==> src/rtl/opb_register_bank_pkg.sv <==
// rtl/opb_register_bank_pkg.sv - shared types, word map constants and BE mask helper
package opb_register_bank_pkg;

    typedef enum logic [1:0] {
        ST_IDLE    = 2'd0,
        ST_ACK     = 2'd1,
        ST_RECOVER = 2'd2
    } opb_state_t;

    localparam int READBACK_WORD = 32;
    localparam int CTRL_WORD     = 63;

    // OPB is big-endian: BE[0] covers DBus[0:7], which is register bits 31:24
    function automatic logic [31:0] be_to_mask(input logic [0:3] be);
        return {{8{be[0]}}, {8{be[1]}}, {8{be[2]}}, {8{be[3]}}};
    endfunction

endpackage

==> src/rtl/opb_be_merge.sv <==
// rtl/opb_be_merge.sv - byte-enable merge of old register value with bus write data
module opb_be_merge #(
    parameter int REG_WIDTH = 32
) (
    input  logic [REG_WIDTH-1:0] old_value,
    input  logic [31:0]          bus_data,
    input  logic [0:3]           be,
    output logic [REG_WIDTH-1:0] merged
);
    import opb_register_bank_pkg::*;

    logic [31:0] mask;
    logic [31:0] old_ext;
    logic [31:0] full;
    logic        unused_bits;

    // Widen the stored value so the merge is done on a full bus word
    always_comb begin
        old_ext                  = '0;
        old_ext[REG_WIDTH-1:0]   = old_value;
    end

    assign mask        = be_to_mask(be);
    assign full        = (old_ext & ~mask) | (bus_data & mask);
    // Bits above the register width are dropped here
    assign merged      = full[REG_WIDTH-1:0];
    assign unused_bits = ^full;

endmodule

==> src/rtl/opb_register_bank.sv <==
// rtl/opb_register_bank.sv - OPB software register bank with staged/active pairs and commit
module opb_register_bank #(
    parameter logic [31:0] C_BASEADDR      = 32'h0100_8200,
    parameter logic [31:0] C_HIGHADDR      = 32'h0100_82FF,
    parameter int          C_OPB_AWIDTH    = 32,
    parameter int          C_OPB_DWIDTH    = 32,
    parameter int          C_NUM_REGS      = 8,
    parameter int          C_REG_WIDTH     = 32,
    parameter int          C_DOUBLE_BUFFER = 1,
    parameter logic [31:0] C_RESET_VALUE   = 32'h0
) (
    input  logic                                OPB_Clk,
    input  logic                                OPB_Rst_n,
    input  logic [0:31]                         OPB_ABus,
    input  logic [0:3]                          OPB_BE,
    input  logic [0:31]                         OPB_DBus,
    input  logic                                OPB_RNW,
    input  logic                                OPB_select,
    input  logic                                OPB_seqAddr,
    output logic [0:31]                         Sl_DBus,
    output logic                                Sl_xferAck,
    output logic                                Sl_errAck,
    output logic                                Sl_retry,
    output logic                                Sl_toutSup,
    output logic [C_NUM_REGS*C_REG_WIDTH-1:0]   user_data_out,
    input  logic [C_NUM_REGS*C_REG_WIDTH-1:0]   user_data_in,
    output logic [C_NUM_REGS-1:0]               user_wr_strobe
);
    import opb_register_bank_pkg::*;

    localparam logic [C_REG_WIDTH-1:0] RST_VAL = C_RESET_VALUE[C_REG_WIDTH-1:0];

    opb_state_t             state;
    logic [31:0]            addr;
    logic [31:0]            offset;
    logic [5:0]             word;
    logic                   hit;
    logic [31:0]            rd_data;
    logic                   unused_addr;

    logic [5:0]             req_word;
    logic                   req_rnw;
    logic [0:3]             req_be;
    logic [31:0]            req_data;
    logic                   do_write;

    logic [C_REG_WIDTH-1:0] staged [C_NUM_REGS];
    logic [C_REG_WIDTH-1:0] active [C_NUM_REGS];
    logic [C_NUM_REGS-1:0]  dirty;
    logic [15:0]            commit_count;
    logic [C_REG_WIDTH-1:0] old_sel;
    logic [C_REG_WIDTH-1:0] merged;

    assign addr        = OPB_ABus;
    assign offset      = addr - C_BASEADDR;
    assign word        = offset[7:2];
    assign hit         = OPB_select && (addr >= C_BASEADDR) && (addr <= C_HIGHADDR);
    assign unused_addr = ^{OPB_seqAddr, offset[31:8], offset[1:0]};

    assign Sl_errAck  = 1'b0;
    assign Sl_retry   = 1'b0;
    assign Sl_toutSup = 1'b0;

    // Read mux over the word map; unmapped words read zero
    always_comb begin
        rd_data = '0;
        for (int i = 0; i < C_NUM_REGS; i++) begin
            if (word == 6'(i))
                rd_data[C_REG_WIDTH-1:0] = staged[i];
            if (word == 6'(READBACK_WORD + i))
                rd_data[C_REG_WIDTH-1:0] = user_data_in[i*C_REG_WIDTH +: C_REG_WIDTH];
        end
        if (word == 6'(CTRL_WORD))
            rd_data = {16'b0, commit_count};
    end

    // Bus handshake: latch the request on select, ack for one cycle, then one recovery cycle
    always_ff @(posedge OPB_Clk or negedge OPB_Rst_n) begin
        if (!OPB_Rst_n) begin
            state      <= ST_IDLE;
            Sl_xferAck <= 1'b0;
            Sl_DBus    <= '0;
            req_word   <= '0;
            req_rnw    <= 1'b1;
            req_be     <= '0;
            req_data   <= '0;
        end else begin
            case (state)
                ST_IDLE: begin
                    if (hit) begin
                        state      <= ST_ACK;
                        Sl_xferAck <= 1'b1;
                        Sl_DBus    <= OPB_RNW ? rd_data : 32'h0;
                        req_word   <= word;
                        req_rnw    <= OPB_RNW;
                        req_be     <= OPB_BE;
                        req_data   <= OPB_DBus;
                    end
                end
                ST_ACK: begin
                    state      <= ST_RECOVER;
                    Sl_xferAck <= 1'b0;
                    Sl_DBus    <= '0;
                end
                ST_RECOVER: state <= ST_IDLE;
                default:    state <= ST_IDLE;
            endcase
        end
    end

    assign do_write = (state == ST_ACK) && !req_rnw;

    // Current staged value of the addressed register feeds the byte merge
    always_comb begin
        old_sel = '0;
        for (int i = 0; i < C_NUM_REGS; i++)
            if (req_word == 6'(i))
                old_sel = staged[i];
    end

    opb_be_merge #(
        .REG_WIDTH (C_REG_WIDTH)
    ) u_be_merge (
        .old_value (old_sel),
        .bus_data  (req_data),
        .be        (req_be),
        .merged    (merged)
    );

    // Register file: writes land at the edge ending ACK, commit copies staged to active
    always_ff @(posedge OPB_Clk or negedge OPB_Rst_n) begin
        if (!OPB_Rst_n) begin
            for (int i = 0; i < C_NUM_REGS; i++) begin
                staged[i] <= RST_VAL;
                active[i] <= RST_VAL;
            end
            dirty          <= '0;
            user_wr_strobe <= '0;
            commit_count   <= '0;
        end else begin
            user_wr_strobe <= '0;
            if (do_write) begin
                for (int i = 0; i < C_NUM_REGS; i++) begin
                    if (req_word == 6'(i)) begin
                        staged[i] <= merged;
                        if (C_DOUBLE_BUFFER != 0) begin
                            dirty[i] <= 1'b1;
                        end else begin
                            active[i]         <= merged;
                            user_wr_strobe[i] <= 1'b1;
                        end
                    end
                end
                if (req_word == 6'(CTRL_WORD) && req_data[0]) begin
                    commit_count <= commit_count + 16'd1;
                    if (C_DOUBLE_BUFFER != 0) begin
                        for (int i = 0; i < C_NUM_REGS; i++)
                            active[i] <= staged[i];
                        user_wr_strobe <= dirty;
                        dirty          <= '0;
                    end
                end
            end
        end
    end

    for (genvar g = 0; g < C_NUM_REGS; g++) begin : g_out
        assign user_data_out[g*C_REG_WIDTH +: C_REG_WIDTH] = active[g];
    end

endmodule
==> config.mk <==
export PLATFORM = ihp-sg13g2
export DESIGN_NAME = opb_register_bank
export DESIGN_NICKNAME = d
export VERILOG_FILES = /design/src/rtl/opb_register_bank_pkg.sv /design/src/rtl/opb_be_merge.sv /design/src/rtl/opb_register_bank.sv
export SDC_FILE = /design/constraint.sdc
export NUM_CORES = 1
export LEC_CHECK = 0
export BUFFER_PORTS_ARGS = -buffer_cell sg13g2_buf_2
export CAP_MARGIN = 20
export CORE_MARGIN = 17
export CORE_UTILIZATION = 55
export DETAILED_ROUTE_END_ITERATION = 10
export GPL_TIMING_DRIVEN = 0
export PLACE_DENSITY = 0.82
export SYNTH_ARGS = -nofsm -noshare
export SYNTH_HDL_FRONTEND = slang
export SYNTH_SLANG_ARGS = --single-unit
export TNS_END_PERCENT = 30
==> constraint.sdc <==
create_clock -name OPB_Clk -period 1.85 [get_ports OPB_Clk]
set_clock_uncertainty 0.15 [all_clocks]
set_input_delay 0.185 -clock OPB_Clk [delete_from_list [all_inputs] [get_ports OPB_Clk]]
set_output_delay 0.185 -clock OPB_Clk [all_outputs]
set_load 0.01 [all_outputs]
* Word level (Yosys, flattened, before mapping)
Cells that the tools add are included.
** Storage, ports and cells
- Bits in registers :: 622
- Input port bits :: 329
- Output and inout port bits :: 300
- Logic and storage cells :: 146
** Cells by class
- Add/sub/neg operators :: 2
- Magnitude comparators :: 2
- Equal/unequal tests :: 26
- Mux-type cells :: 43
- Bitwise gates (word level) :: 4
- Reductions and logical operators :: 36
** Operators with widths (number)
- 32-bit 2-to-1 mux :: 27
- 32-bit AND :: 2
- 32-bit one-hot mux with 2 select lines :: 1
- 6-bit == test, second input constant :: 10
- 6-bit by 3-bit == test with 1-bit output, second input constant :: 8
- 2-bit AND reduction :: 19
- 32-bit by 25-bit greater-or-equal comparator with 1-bit output, second input constant :: 1
- 32-bit by 25-bit <= comparator with 1-bit output, second input constant :: 1
- 32-bit inverter :: 1
- 32-bit OR :: 1
- 6-bit by 2-bit == test with 1-bit output, second input constant :: 4
- 8-bit 2-to-1 mux :: 3
- 2-bit nonzero test :: 9
- 16-bit by 1-bit adder with 16-bit output, second input constant :: 1
- 6-bit by 1-bit == test with 1-bit output, second input constant :: 2
- 6-bit logical NOT :: 2
- 1-bit 2-to-1 mux :: 9
- 8-bit by 1-bit subtractor with 8-bit output, second input constant :: 1
- 1-bit logical AND :: 4
- 2-bit one-hot mux with 2 select lines :: 1
- 2-bit by 1-bit == test with 1-bit output, second input constant :: 1
- 2-bit logical NOT :: 1
- 2-bit 2-to-1 mux :: 1
- 2-bit != test, second input constant :: 1
- other kinds (2) :: 2

* Logic depth before layout (Yosys ltp)
Gate-level depths: netlist (run 1).
- Depth in word-level cells :: 22
- Mapped depth :: 11
- Mapped depth without buffers :: 7

* Hierarchy
From an unflattened synthesis (run 1), not the netlist that was laid out.
** Second synthesis, totals
- Cell total of the unflattened synthesis :: 2250
- Area total of the unflattened synthesis :: 51989.4 um^2
** Modules (own cells, without submodules)
- opb_register_bank :: times used 1, cells an instance 2214, area each 51227.4 um^2, sequential area each 30471.0 um^2
- opb_be_merge :: times used 1, cells an instance 36, area each 762.0 um^2, sequential area each 0.0 um^2

* Worst setup path before layout (run 1)
No wires, ideal clock.
- Path kind :: flip-flop to flip-flop
- From :: reg req_word[1]
- To :: reg commit_count[15]
- Library setup time :: 0.122 ns
- Data arrival time :: 1.277 ns
- Required time :: 1.578 ns
- Path slack :: 0.300 ns
- Cell stages (with the launch flop) :: 10
- Path buffers :: 3
- Clock period less this slack :: 1.550 ns
- Path through :: dfrbpq_1 > buf_8 > nand4_1 > nor4_2 > buf_4 > nand3_1 > buf_4 > nor4_2 > nand4_1 > xnor2_1
** On the way
- Word-level cells in the longest chain between the ends :: 3
** Ends and longest elaborated chain
- start, declared :: line opb_register_bank.sv:41 : logic [5:0] req_word;
- start signal, assigned :: line opb_register_bank.sv:94 : req_word <= word;
- 6-bit == test :: line opb_register_bank.sv:154 : if (req_word == 6'(CTRL_WORD) && req_data[0]) begin
- 1-bit logical AND :: line opb_register_bank.sv:154
- 2-bit AND reduction (no line)
- end signal, assigned :: line opb_register_bank.sv:155 : commit_count <= commit_count + 16'd1;
- end, declared :: line opb_register_bank.sv:50 : logic [15:0] commit_count;
Every way passes these cells.
A chain may end at the register's enable or synchronous reset.

* Worst setup path in the final report (run 1)
- From :: reg req_word[4]
- To :: reg staged[217] in the netlist's numbering
** On the way
- Word-level cells in the longest chain between the ends :: 11
- Elaborated cells on any way between the ends :: 19
- Classes of those cells :: 7 x eq/ne; 8 x mux; 2 x bitwise; 2 x reduce/logical
** Ends and longest elaborated chain
- 6-bit logical NOT :: line opb_register_bank.sv:117 : if (req_word == 6'(i))
- 32-bit 2-to-1 mux (8 in series) :: line opb_register_bank.sv:117
- 32-bit AND :: line opb_be_merge.sv:24 : assign full = (old_ext & ~mask) | (bus_data & mask);
- 32-bit OR :: line opb_be_merge.sv:24
- end signal, assigned by index :: line opb_register_bank.sv:145 : staged[i] <= merged;
- end, declared :: line opb_register_bank.sv:47 : logic [C_REG_WIDTH-1:0] staged [C_NUM_REGS];
Several ways; a longest one is shown, not always the timed one.

==> out/metrics.cfg, run 1 <==
[run_status]
outcome = finished, violations left
violations = fanout limit, setup timing

[worst_setup_path]
cp_num_buf_inv = 6
worst_setup_path_start_kind = flip-flop
worstPathMaxFanout = 8
required_ns = 1.89
worstPathCellList = or2_1, buf_8, buf_1, nor3_2, buf_2, buf_2, buf_8, a22oi_1, nand3_1, o21ai_1, buf_4, o21ai_1
worstSetupPathType = flip-flop to flip-flop
slowest_stage = dfrbpq_1
cp-end-kind = flip-flop
arrival_ns = 2.05
path_delay_family = buffers and inverters
critPathMaxStageDelay_ns = 0.23

[placement]
place.gp.congestion = 0.629
post-dp-hpwl_microns = 171000
port_buffers = 616

[timing]
fin_hold_ws_ns = 0.0444
fmax_mhz = 498
slew_viol_final = 0
worstMarginPinSlew_ns = 0.616
layout_setup_ws_ns = -0.157
fin_crit_sh_pct = 108
max-slew-margin-rel_pct = 75.4
finalSetupViolCount = 201
fin_crit_ns = 2.01
fin_tns_setup_ns = -7.11
hold_viol = 0
drv_fanout = 1
grt_setup_unrepaired = true

[yosys]
synth-seq-cells = 622
synth.distinct_cells = 33
synth_top_area_share_pct = 58.7
synthCells = 2643
syn_area_sq_mm = 0.0519
syn_avg_cell_area_sq_um = 19.6
synthTopCellsByArea = dfrbpq_1, mux2_1, nand2_1
yosysTopAreaCell = dfrbpq_1
yosys_warnings = 1
seq_area_frac_synth_pct = 58.7
synth_flop_cell = dfrbpq_1

[grt]
grt_pass1_wl_microns = 292000
grt_pass1_vias = 28800
grt_antenna_before_repair = 0
grt_usage_pct = 23.7
grt_max_degree = 17
grt-ovfl-total = 0

[die]
start_util_pct = 56.0
die_area_sq_mm = 0.116
fp.dieH_microns = 341
num_rows = 80
die_w_microns = 341
io_pins = 629
taps = 0
core_region_area_sq_mm = 0.0928

[flow_run]
drv_cap = 0

[clock_network]
cts_tree = built
cts_made_buffers = 95
path_clk_slew_ns = 0.03
cts_max_path_buffers = 3
clk_latency_ns = 0.36
ctsHtreeMaxLevel = 4
cts_sinks = 622
root_buffer = buf_16

[detailed_routing]
drtAntennaViolNets = 0
drt_iter0_markers = 5233
wl_per_cell_microns = 59.6
drt_first_pass_iters = 6
wl_microns = 227000
dr_total_vias = 32200
drcViolationCount = 0
viasPerCell = 8.45

[worst_hold_path]
hold_class = input pin to flip-flop

[layout]
nFillCells = 3395
antenna_cells = 0
drive_above_1_share_pct = 29.4
final_cell_mix = buf_2, dfrbpq_1, nand2_1
final_util_pct = 74.2
final_net_count = 4132
areaGrowthSynthToFinish_pct = 32.6
layout_commonest_cell = buf_2

[power_and_ir_drop]
irDropWorstVdd_mv = 8.74
powerDensity_mw_per_mm2 = 450
leakagePower_nw = 2190

[flip-flops by register name, indices dropped and copies added (netlist names), 6 cells and up]
name	flops
req_data	32
commit_count	16
staged	256
Sl_DBus	32
user_wr_strobe	8
user_data_out	256
dirty	8
req_word	6
[power by group]
part	internal (W)	total, W	switching (W)
registers	0.0182	0.0182	0.00000000109
clock network	0.00762	0.0118	0.00421
logic	0.000412	0.000964	0.000551
total	0.0262	0.0310	0.00476
[cells in the mapped netlist, types with 3 or more instances]
cell type and count:
a221oi_1 48, nand2_1 417, a21o_1 4, nand4_1 63, or2_1 7, nor2_1 23
buf_8 4, buf_4 17, a21oi_1 26, and4_1 11, nand3_1 27, nor4_2 3
nor3_1 46, o21ai_1 327, or4_1 3, mux2_1 314, a22oi_1 276, xor2_1 4
and2_1 20, inv_1 42, xnor2_1 12, nor4_1 7, mux4_1 4, buf_2 151
nand2b_1 47, buf_1 97, nor2b_1 14, dfrbpq_1 622
[metal layers]
| metal | up-vias | routed length [microns] | global-route usage, % |
|---|---|---|---|
| Metal5 | - | 8470 | 1.81 |
| Metal4 | 775 | 42300 | 8.49 |
| Metal3 | 4057 | 92500 | 36.6 |
| Metal2 | 15000 | 83400 | 49.7 |
| Metal1 | 12400 | - | - |
[cell type report]
cell class,instances,area (sq um),area share [%]
timing repair buffer,1072,11700,17.0
sequential,622,30500,44.3
clock buffer,97,4400,6.39
multi-input combinational,1708,18900,27.5
clock inverter,1,7.26,0.0105
inverter,43,243,0.353
tie,3,21.8,0.0316
buffer,258,3080,4.47
[tightest hold or removal path: cells and delay by family]
| family | cells | cell delay (ns) |
|---|---|---|
| compound gates | 2 | 0.13 |
| simple gates | 2 | 0.10 |
| buf+inv | 1 | 0.06 |
[worst paths after layout]
path	from	to	slack, ns	cells past startpoint
worst max-delay path	req_word[4]$_DFFE_PN0P_	staged[217]$_DFFE_PN0P_	-0.16	12
max in group asynchronous	OPB_Rst_n	commit_count[0]$_DFFE_PN0P_	0.16	6
worst min-delay path	user_data_in[92]	Sl_DBus[3]$_DFFE_PN0P_	0.04	5
worst min register to register	dirty[6]$_DFFE_PN0P_	user_wr_strobe[6]$_DFF_PN0_	0.12	1
worst max register to register	req_word[4]$_DFFE_PN0P_	staged[217]$_DFFE_PN0P_	-0.16	12
min in group asynchronous	OPB_Rst_n	staged[38]$_DFFE_PN0P_	0.31	3
[stage by stage]
step                power, W  area, sq um  instances  worst slack, ns
finish                0.0310        68800       3804           -0.157
CTS                   0.0307        67300       3773         -0.00119
floorplan             0.0185        51900       2645            0.300
global route          0.0312        68800       3804           -0.207
detailed placement    0.0191        59600       3551            -1.32
global placement      0.0194        57500       3261            -6.03
[kinds of logic (layout without fill, tap and decap cells)]
| logic type | after synthesis | after routing | synth area share, % |
|---|---|---|---|
| other cells | 1 | 3 | 0.0140 |
| compound gates | 681 | 681 | 13.4 |
| mux | 318 | 318 | 11.3 |
| simple gates | 693 | 693 | 11.1 |
| flops | 622 | 622 | 58.7 |
| buf+inv | 312 | 1471 | 5.11 |
| xor+xnor | 16 | 16 | 0.447 |
[what timing repair did]
item                                   in CTS  in global routing
resized for setup                         356                171
setup endpoints to repair                 553                454
pin swaps                                  16                 45
hold buffers                              102                  4
endpoints found under the hold margin      59                  3
setup buffers                              22                 44
No activity file was read; power rests on OpenSTA's default activity.
==> inputs of run 2 (changes only) <==
--- a/config.mk
+++ b/config.mk
@@ -8,10 +8,10 @@
 export BUFFER_PORTS_ARGS = -buffer_cell sg13g2_buf_2
 export CAP_MARGIN = 20
 export CORE_MARGIN = 17
-export CORE_UTILIZATION = 55
+export CORE_UTILIZATION = 40
 export DETAILED_ROUTE_END_ITERATION = 10
 export GPL_TIMING_DRIVEN = 0
-export PLACE_DENSITY = 0.82
+export REMOVE_ABC_BUFFERS = 1
 export SYNTH_ARGS = -nofsm -noshare
 export SYNTH_HDL_FRONTEND = slang
 export SYNTH_SLANG_ARGS = --single-unit
==> run 2 against run 1 <==
Net effect:
- worst hold slack better by 0.0058 ns
- the run still ends with fanout limit, setup timing unresolved
- sequential power is essentially flat
- setup slack gained 0.064 ns
- global-route usage fell by 7.5 points
- wire length decreased by 11%
- count of clock-buffer cells in the layout unchanged
- sequential share of layout area is 0.37 points lower
- non-clock buffer count up 50
- die area increased by 33%
- utilization decreased by 20 points
- highest routed layer unchanged
- critical path depth down 2
- final area increased by 0.86%
==> out/metrics.cfg, run 2 (same netlist as run 1, synthesis figures left out) <==
[die]
core_region_area_sq_mm = 0.128
num_rows = 94
die_area_sq_mm = 0.155
start_util_pct = 40.6
io_pins = 629
die_w_microns = 394
fp.dieH_microns = 394
taps = 0

[layout]
nFillCells = 6492
regArea_sq_mm = 0.0305
drive_above_1_share_pct = 27.3
layout_commonest_cell = buf_2
multi_input_area_sq_mm = 0.0190
final_net_count = 4182
stdcell_area_sq_mm = 0.0694
final_cell_mix = buf_2, dfrbpq_1, nand2_1
areaGrowthSynthToFinish_pct = 33.7
final_util_pct = 54.3

[grt]
grt_max_degree = 17
grt_pass1_wl_microns = 267000
grt_usage_pct = 16.2
grt_pass1_vias = 27000
grt-ovfl-total = 0
grt_antenna_before_repair = 3

[clock_network]
cts_tree = built
ctsHtreeMaxLevel = 4
path_clk_slew_ns = 0.03
clk_latency_ns = 0.35
cts_sinks = 622
cts_max_path_buffers = 3
cts_made_buffers = 95
root_buffer = buf_16

[detailed_routing]
wl_microns = 202000
drt_iter0_markers = 2375
wl_per_cell_microns = 52.3
drtAntennaViolNets = 0
dr_total_vias = 28000
drcViolationCount = 0
viasPerCell = 7.24
drt_first_pass_iters = 5

[worst_setup_path]
reg2reg_to = commit_count[15]$_DFFE_PN0P_
reg2reg_depth = 11
worstSetupPathType = input pin to flip-flop
worstPathMaxFanout = 8
crit_path_start = OPB_ABus[24]
arrival_ns = 2.03
r2r_slack_ns = -0.09
required_ns = 1.93
cp-end-kind = flip-flop
worst_setup_path_start_kind = input pin
r2r_start = req_word[0]$_DFFE_PN0P_

[run_status]
outcome = finished, violations left
violations = fanout limit, setup timing

[worst_hold_path]
min_from = OPB_ABus[29]
min_path_cells = 3
hold_class = input pin to flip-flop
hold_end = req_word[0]$_DFFE_PN0P_

[timing]
max-slew-margin-rel_pct = 73.0
fin_tns_setup_ns = -0.547
fmax_mhz = 515
grt_setup_unrepaired = true
fin_crit_ns = 1.94
finalSetupViolCount = 25
worstMarginPinSlew_ns = 0.676
fin_crit_sh_pct = 105
hold_viol = 0
layout_setup_ws_ns = -0.0930
drv_fanout = 3
slew_viol_final = 0

[placement]
placed_area_sq_mm = 0.0581
port_buffers = 622
place.gp.congestion = 0.601
place_ws_ns = -1.84
post-dp-hpwl_microns = 151000

[power_and_ir_drop]
p_switching_w = 0.00470
p_int_w = 0.0263
swShare_pct = 15.1
p_comb_share_pct = 3.4
powerDensity_mw_per_mm2 = 447
clock_power_share_pct = 38.1
leakagePower_nw = 4260
irDropWorstVdd_mv = 12.0
total_power_w = 0.0311
p_seq_share_pct = 58.6

[flow_run]
drv_cap = 0

[run 2: metal layers]
metal	wire, microns	share of wire [%]	GRT usage [%]	vias up
Metal5	738	0.37	0.0988	-
Metal4	16800	8.3	2.13	61
Metal3	94200	47	27.4	1716
Metal2	90000	45	36.1	13700
Metal1	-	-	-	12400
[run 2: layout make-up]
cell class / instances / share of cell area (%)
Clock buffer: 97 / 6.34
Clock inverter: 1 / 0.0105
Multi-Input combinational cell: 1708 / 27.4
Timing Repair Buffer: 1380 / 21.9
Sequential cell: 622 / 43.9
Inverter: 43 / 0.348
Tie cell: 3 / 0.0314
Antenna cell: 7 / 0.0549
[run 2: critical path: stages]
cell and delay, ns:
buf_2 0.10, or4_2 0.39, nor2_1 0.14, buf_1 0.28
buf_4 0.27, buf_2 0.25, a22oi_1 0.12, nand4_1 0.14
o21ai_1 0.09, nand2_1 0.04
[run 2: stage by stage]
step                      cells  hold slack (ns)
after floorplan            2376            0.104
after global placement     2998            0.109
after detailed placement   3407            0.110
after CTS                  3826          0.00123
after global routing       3854           0.0140
final                      3861           0.0502
[run 2: how the worst max path moves through the flow]
stage,end,slack (ns),depth (start not counted)
after global placement,commit_count[15]$_DFFE_PN0P_,-15.20,6
after global routing,commit_count[15]$_DFFE_PN0P_,-0.24,10
after detailed placement,staged[110]$_DFFE_PN0P_,-1.84,12
after CTS,user_data_out[84]$_DFFE_PN0P_,-0.12,8
after floorplan,commit_count[15]$_DFFE_PN0P_,-9.25,6
final,Sl_DBus[14]$_DFFE_PN0P_,-0.09,10
[run 2: timing repair]
action / 4_1_cts / 5_1_grt
setup endpoints to repair: 614 / 448
hold endpoints to repair: 71 / 3
setup buffers: 110 / 33
gates resized for setup: 328 / 120
pin swaps: 37 / 22
hold buffers: 225 / 5
[run 2: power by group through the flow]
stage	combinational, W	clock, W	sequential, W
2_1_floorplan	0.0000952	0	0.0183
3_3_place_gp	0.000587	0	0.0187
3_5_place_dp	0.000683	0	0.0183
4_1_cts	0.000996	0.0118	0.0182
5_1_grt	0.00109	0.0123	0.0182
6_report	0.00105	0.0118	0.0182
==> inputs of run 3 (changes only) <==
--- a/config.mk
+++ b/config.mk
@@ -11,6 +11,7 @@
 export CORE_UTILIZATION = 40
 export DETAILED_ROUTE_END_ITERATION = 10
 export GPL_TIMING_DRIVEN = 0
+export PLACE_DENSITY = 0.71
 export REMOVE_ABC_BUFFERS = 1
 export SYNTH_ARGS = -nofsm -noshare
 export SYNTH_HDL_FRONTEND = slang
==> run 3 against run 2 <==
Net effect:
- maximum frequency is 2.3% lower
- the run still ends with fanout limit, setup timing unresolved
- highest routed layer unchanged
- cell count fell by 0.44%
- global-route usage is 0.094 points higher
- largest power group unchanged
- wire length increased by 0.27%
- flip-flop and latch count stayed put
- sequential share of layout area shrank 0.70 points
- sequential power about the same
- clock power about the same
- combinational power is essentially flat
==> out/metrics.cfg, run 3 (same netlist as run 1, synthesis figures left out) <==
[grt]
groute.layer.metal3.usage_pct = 27.5
grt_max_degree = 17
gr-usage-metal4_pct = 2.49
gr-usage-metal2_pct = 35.8
grt-ovfl-total = 0
busiest_layer = Metal2
grt_pass1_vias = 27600
grt_pass1_wl_microns = 270000
grt_usage_pct = 16.3
grt_antenna_before_repair = 4

[timing]
fin_crit_sh_pct = 107
slew_viol_final = 0
hold_viol = 0
layout_setup_ws_ns = -0.138
drv_fanout = 2
fin_crit_ns = 1.99
max-slew-margin-rel_pct = 75.1
fmax_mhz = 503
finalSetupViolCount = 290
worstMarginPinSlew_ns = 0.624
fin_hold_ws_ns = 0.0444
grt_setup_unrepaired = true

[layout]
layout_commonest_cell = buf_2
areaGrowthSynthToFinish_pct = 35.9
final_util_pct = 55.2
nFillCells = 6315
final_cells = 3844
regArea_sq_mm = 0.0305
drive_above_1_share_pct = 28.7
multi_input_area_sq_mm = 0.0191
final_net_count = 4170
final_cell_mix = buf_2, dfrbpq_1, nand2_1

[clock_network]
ctsHtreeMaxLevel = 4
root_buffer = buf_16
cts_sinks = 622
cts_max_path_buffers = 3
clk_latency_ns = 0.34
cts_made_buffers = 95
path_clk_slew_ns = 0.03
cts_tree = built

[die]
die_w_microns = 394
taps = 0
core_region_area_sq_mm = 0.128
die_area_sq_mm = 0.155
num_rows = 94
start_util_pct = 40.6
fp.dieH_microns = 394
io_pins = 629

[worst_setup_path]
reg2reg_depth = 15
worstSetupPathType = flip-flop to flip-flop
worstPathMaxFanout = 8
slowest_stage = or4_2
arrival_ns = 2.04
critPathMaxStageDelay_ns = 0.25
path_delay_family = buffers and inverters
required_ns = 1.90
r2r_slack_ns = -0.14
cp-end-kind = flip-flop
cp_num_buf_inv = 9
worst_setup_path_start_kind = flip-flop
crit_top_cell = buf_16
reg2reg_to = staged[108]$_DFFE_PN0P_
r2r_start = req_word[0]$_DFFE_PN0P_
worstPathCellList = buf_8, buf_1, buf_8, or4_2, buf_16, buf_16, nor2_2, buf_8, buf_16, buf_16, a221oi_1, and4_1, nand2b_2, buf_2, o21ai_1

[detailed_routing]
wl_microns = 202000
wl_per_cell_microns = 52.6
drcViolationCount = 0
viasPerCell = 7.39
drt_first_pass_iters = 5
drt_iter0_markers = 2755
dr_total_vias = 28400
drtAntennaViolNets = 0

[placement]
port_buffers = 622
place.gp.congestion = 0.608
post-dp-hpwl_microns = 151000
dpl.cell_count = 3400

[run_status]
outcome = finished, violations left
violations = fanout limit, setup timing

[worst_hold_path]
min_from = user_data_in[44]
min_path_cells = 5
hold_class = input pin to flip-flop
hold_end = Sl_DBus[19]$_DFFE_PN0P_

[flow_run]
drv_cap = 0

[power_and_ir_drop]
powerDensity_mw_per_mm2 = 440
total_power_w = 0.0310
leakagePower_nw = 4250
irDropWorstVdd_mv = 15.8

==> run 3: layout make-up <==
class | count | area share (%)
Inverter | 43 | 0.350
Clock inverter | 1 | 0.0103
Multi-Input combinational cell | 1708 | 27.0
Antenna cell | 2 | 0.0154
Clock buffer | 97 | 6.24
Tie cell | 3 | 0.0309
Sequential cell | 622 | 43.2
Timing Repair Buffer | 1368 | 23.1
==> run 3: power by group <==
part / switching (W) / internal, W
clock: 0.00419 / 0.00762
combinational: 0.000505 / 0.000520
sequential: 0.00000000106 / 0.0182
total: 0.00469 / 0.0263
==> run 3: worst min-delay path: stages <==
cell and delay [ns]:
buf_2 0.05, a22oi_1 0.06, nand4_1 0.05, o21ai_1 0.08, nand2_1 0.04
==> run 3: layer usage <==
metal / share of wire, % / wire (microns) / vias to the layer above
Metal1: - / - / 12400
Metal2: 44 / 89200 / 14000
Metal3: 47 / 94300 / 1946
Metal4: 8.8 / 17800 / 86
Metal5: 0.52 / 1050 / -
==> run 3: timing repair <==
item | CTS | global route
hold buffers | 212 | 0
pin swaps | 40 | 161
setup endpoints to repair | 627 | 457
setup buffers | 139 | 22
gates resized for setup | 427 | 165
hold endpoints to repair | 70 | 0
==> run 3: worst max-delay path by stage <==
stage	start	to	slack [ns]	cells after the start
CTS	req_word[0]$_DFFE_PN0P_	commit_count[15]$_DFFE_PN0P_	-0.14	13
global placement	req_word[0]$_DFFE_PN0P_	commit_count[15]$_DFFE_PN0P_	-15.14	6
finish	req_word[0]$_DFFE_PN0P_	staged[108]$_DFFE_PN0P_	-0.14	15
floorplan	req_word[0]$_DFFE_PN0P_	commit_count[15]$_DFFE_PN0P_	-9.25	6
detailed placement	req_word[0]$_DFFE_PN0P_	staged[249]$_DFFE_PN0P_	-2.10	14
global route	req_word[0]$_DFFE_PN0P_	commit_count[15]$_DFFE_PN0P_	-0.24	12
==> run 3: metrics by stage <==
stage / area, sq um / setup TNS [ns] / setup slack, ns
detailed placement: 58100 / -739.85 / -2.10
finish: 70500 / -17.63 / -0.138
CTS: 69300 / -2.91 / -0.145
floorplan: 49500 / -2747.97 / -9.25
global placement: 55200 / -9566.52 / -15.14
global route: 70500 / -39.49 / -0.238
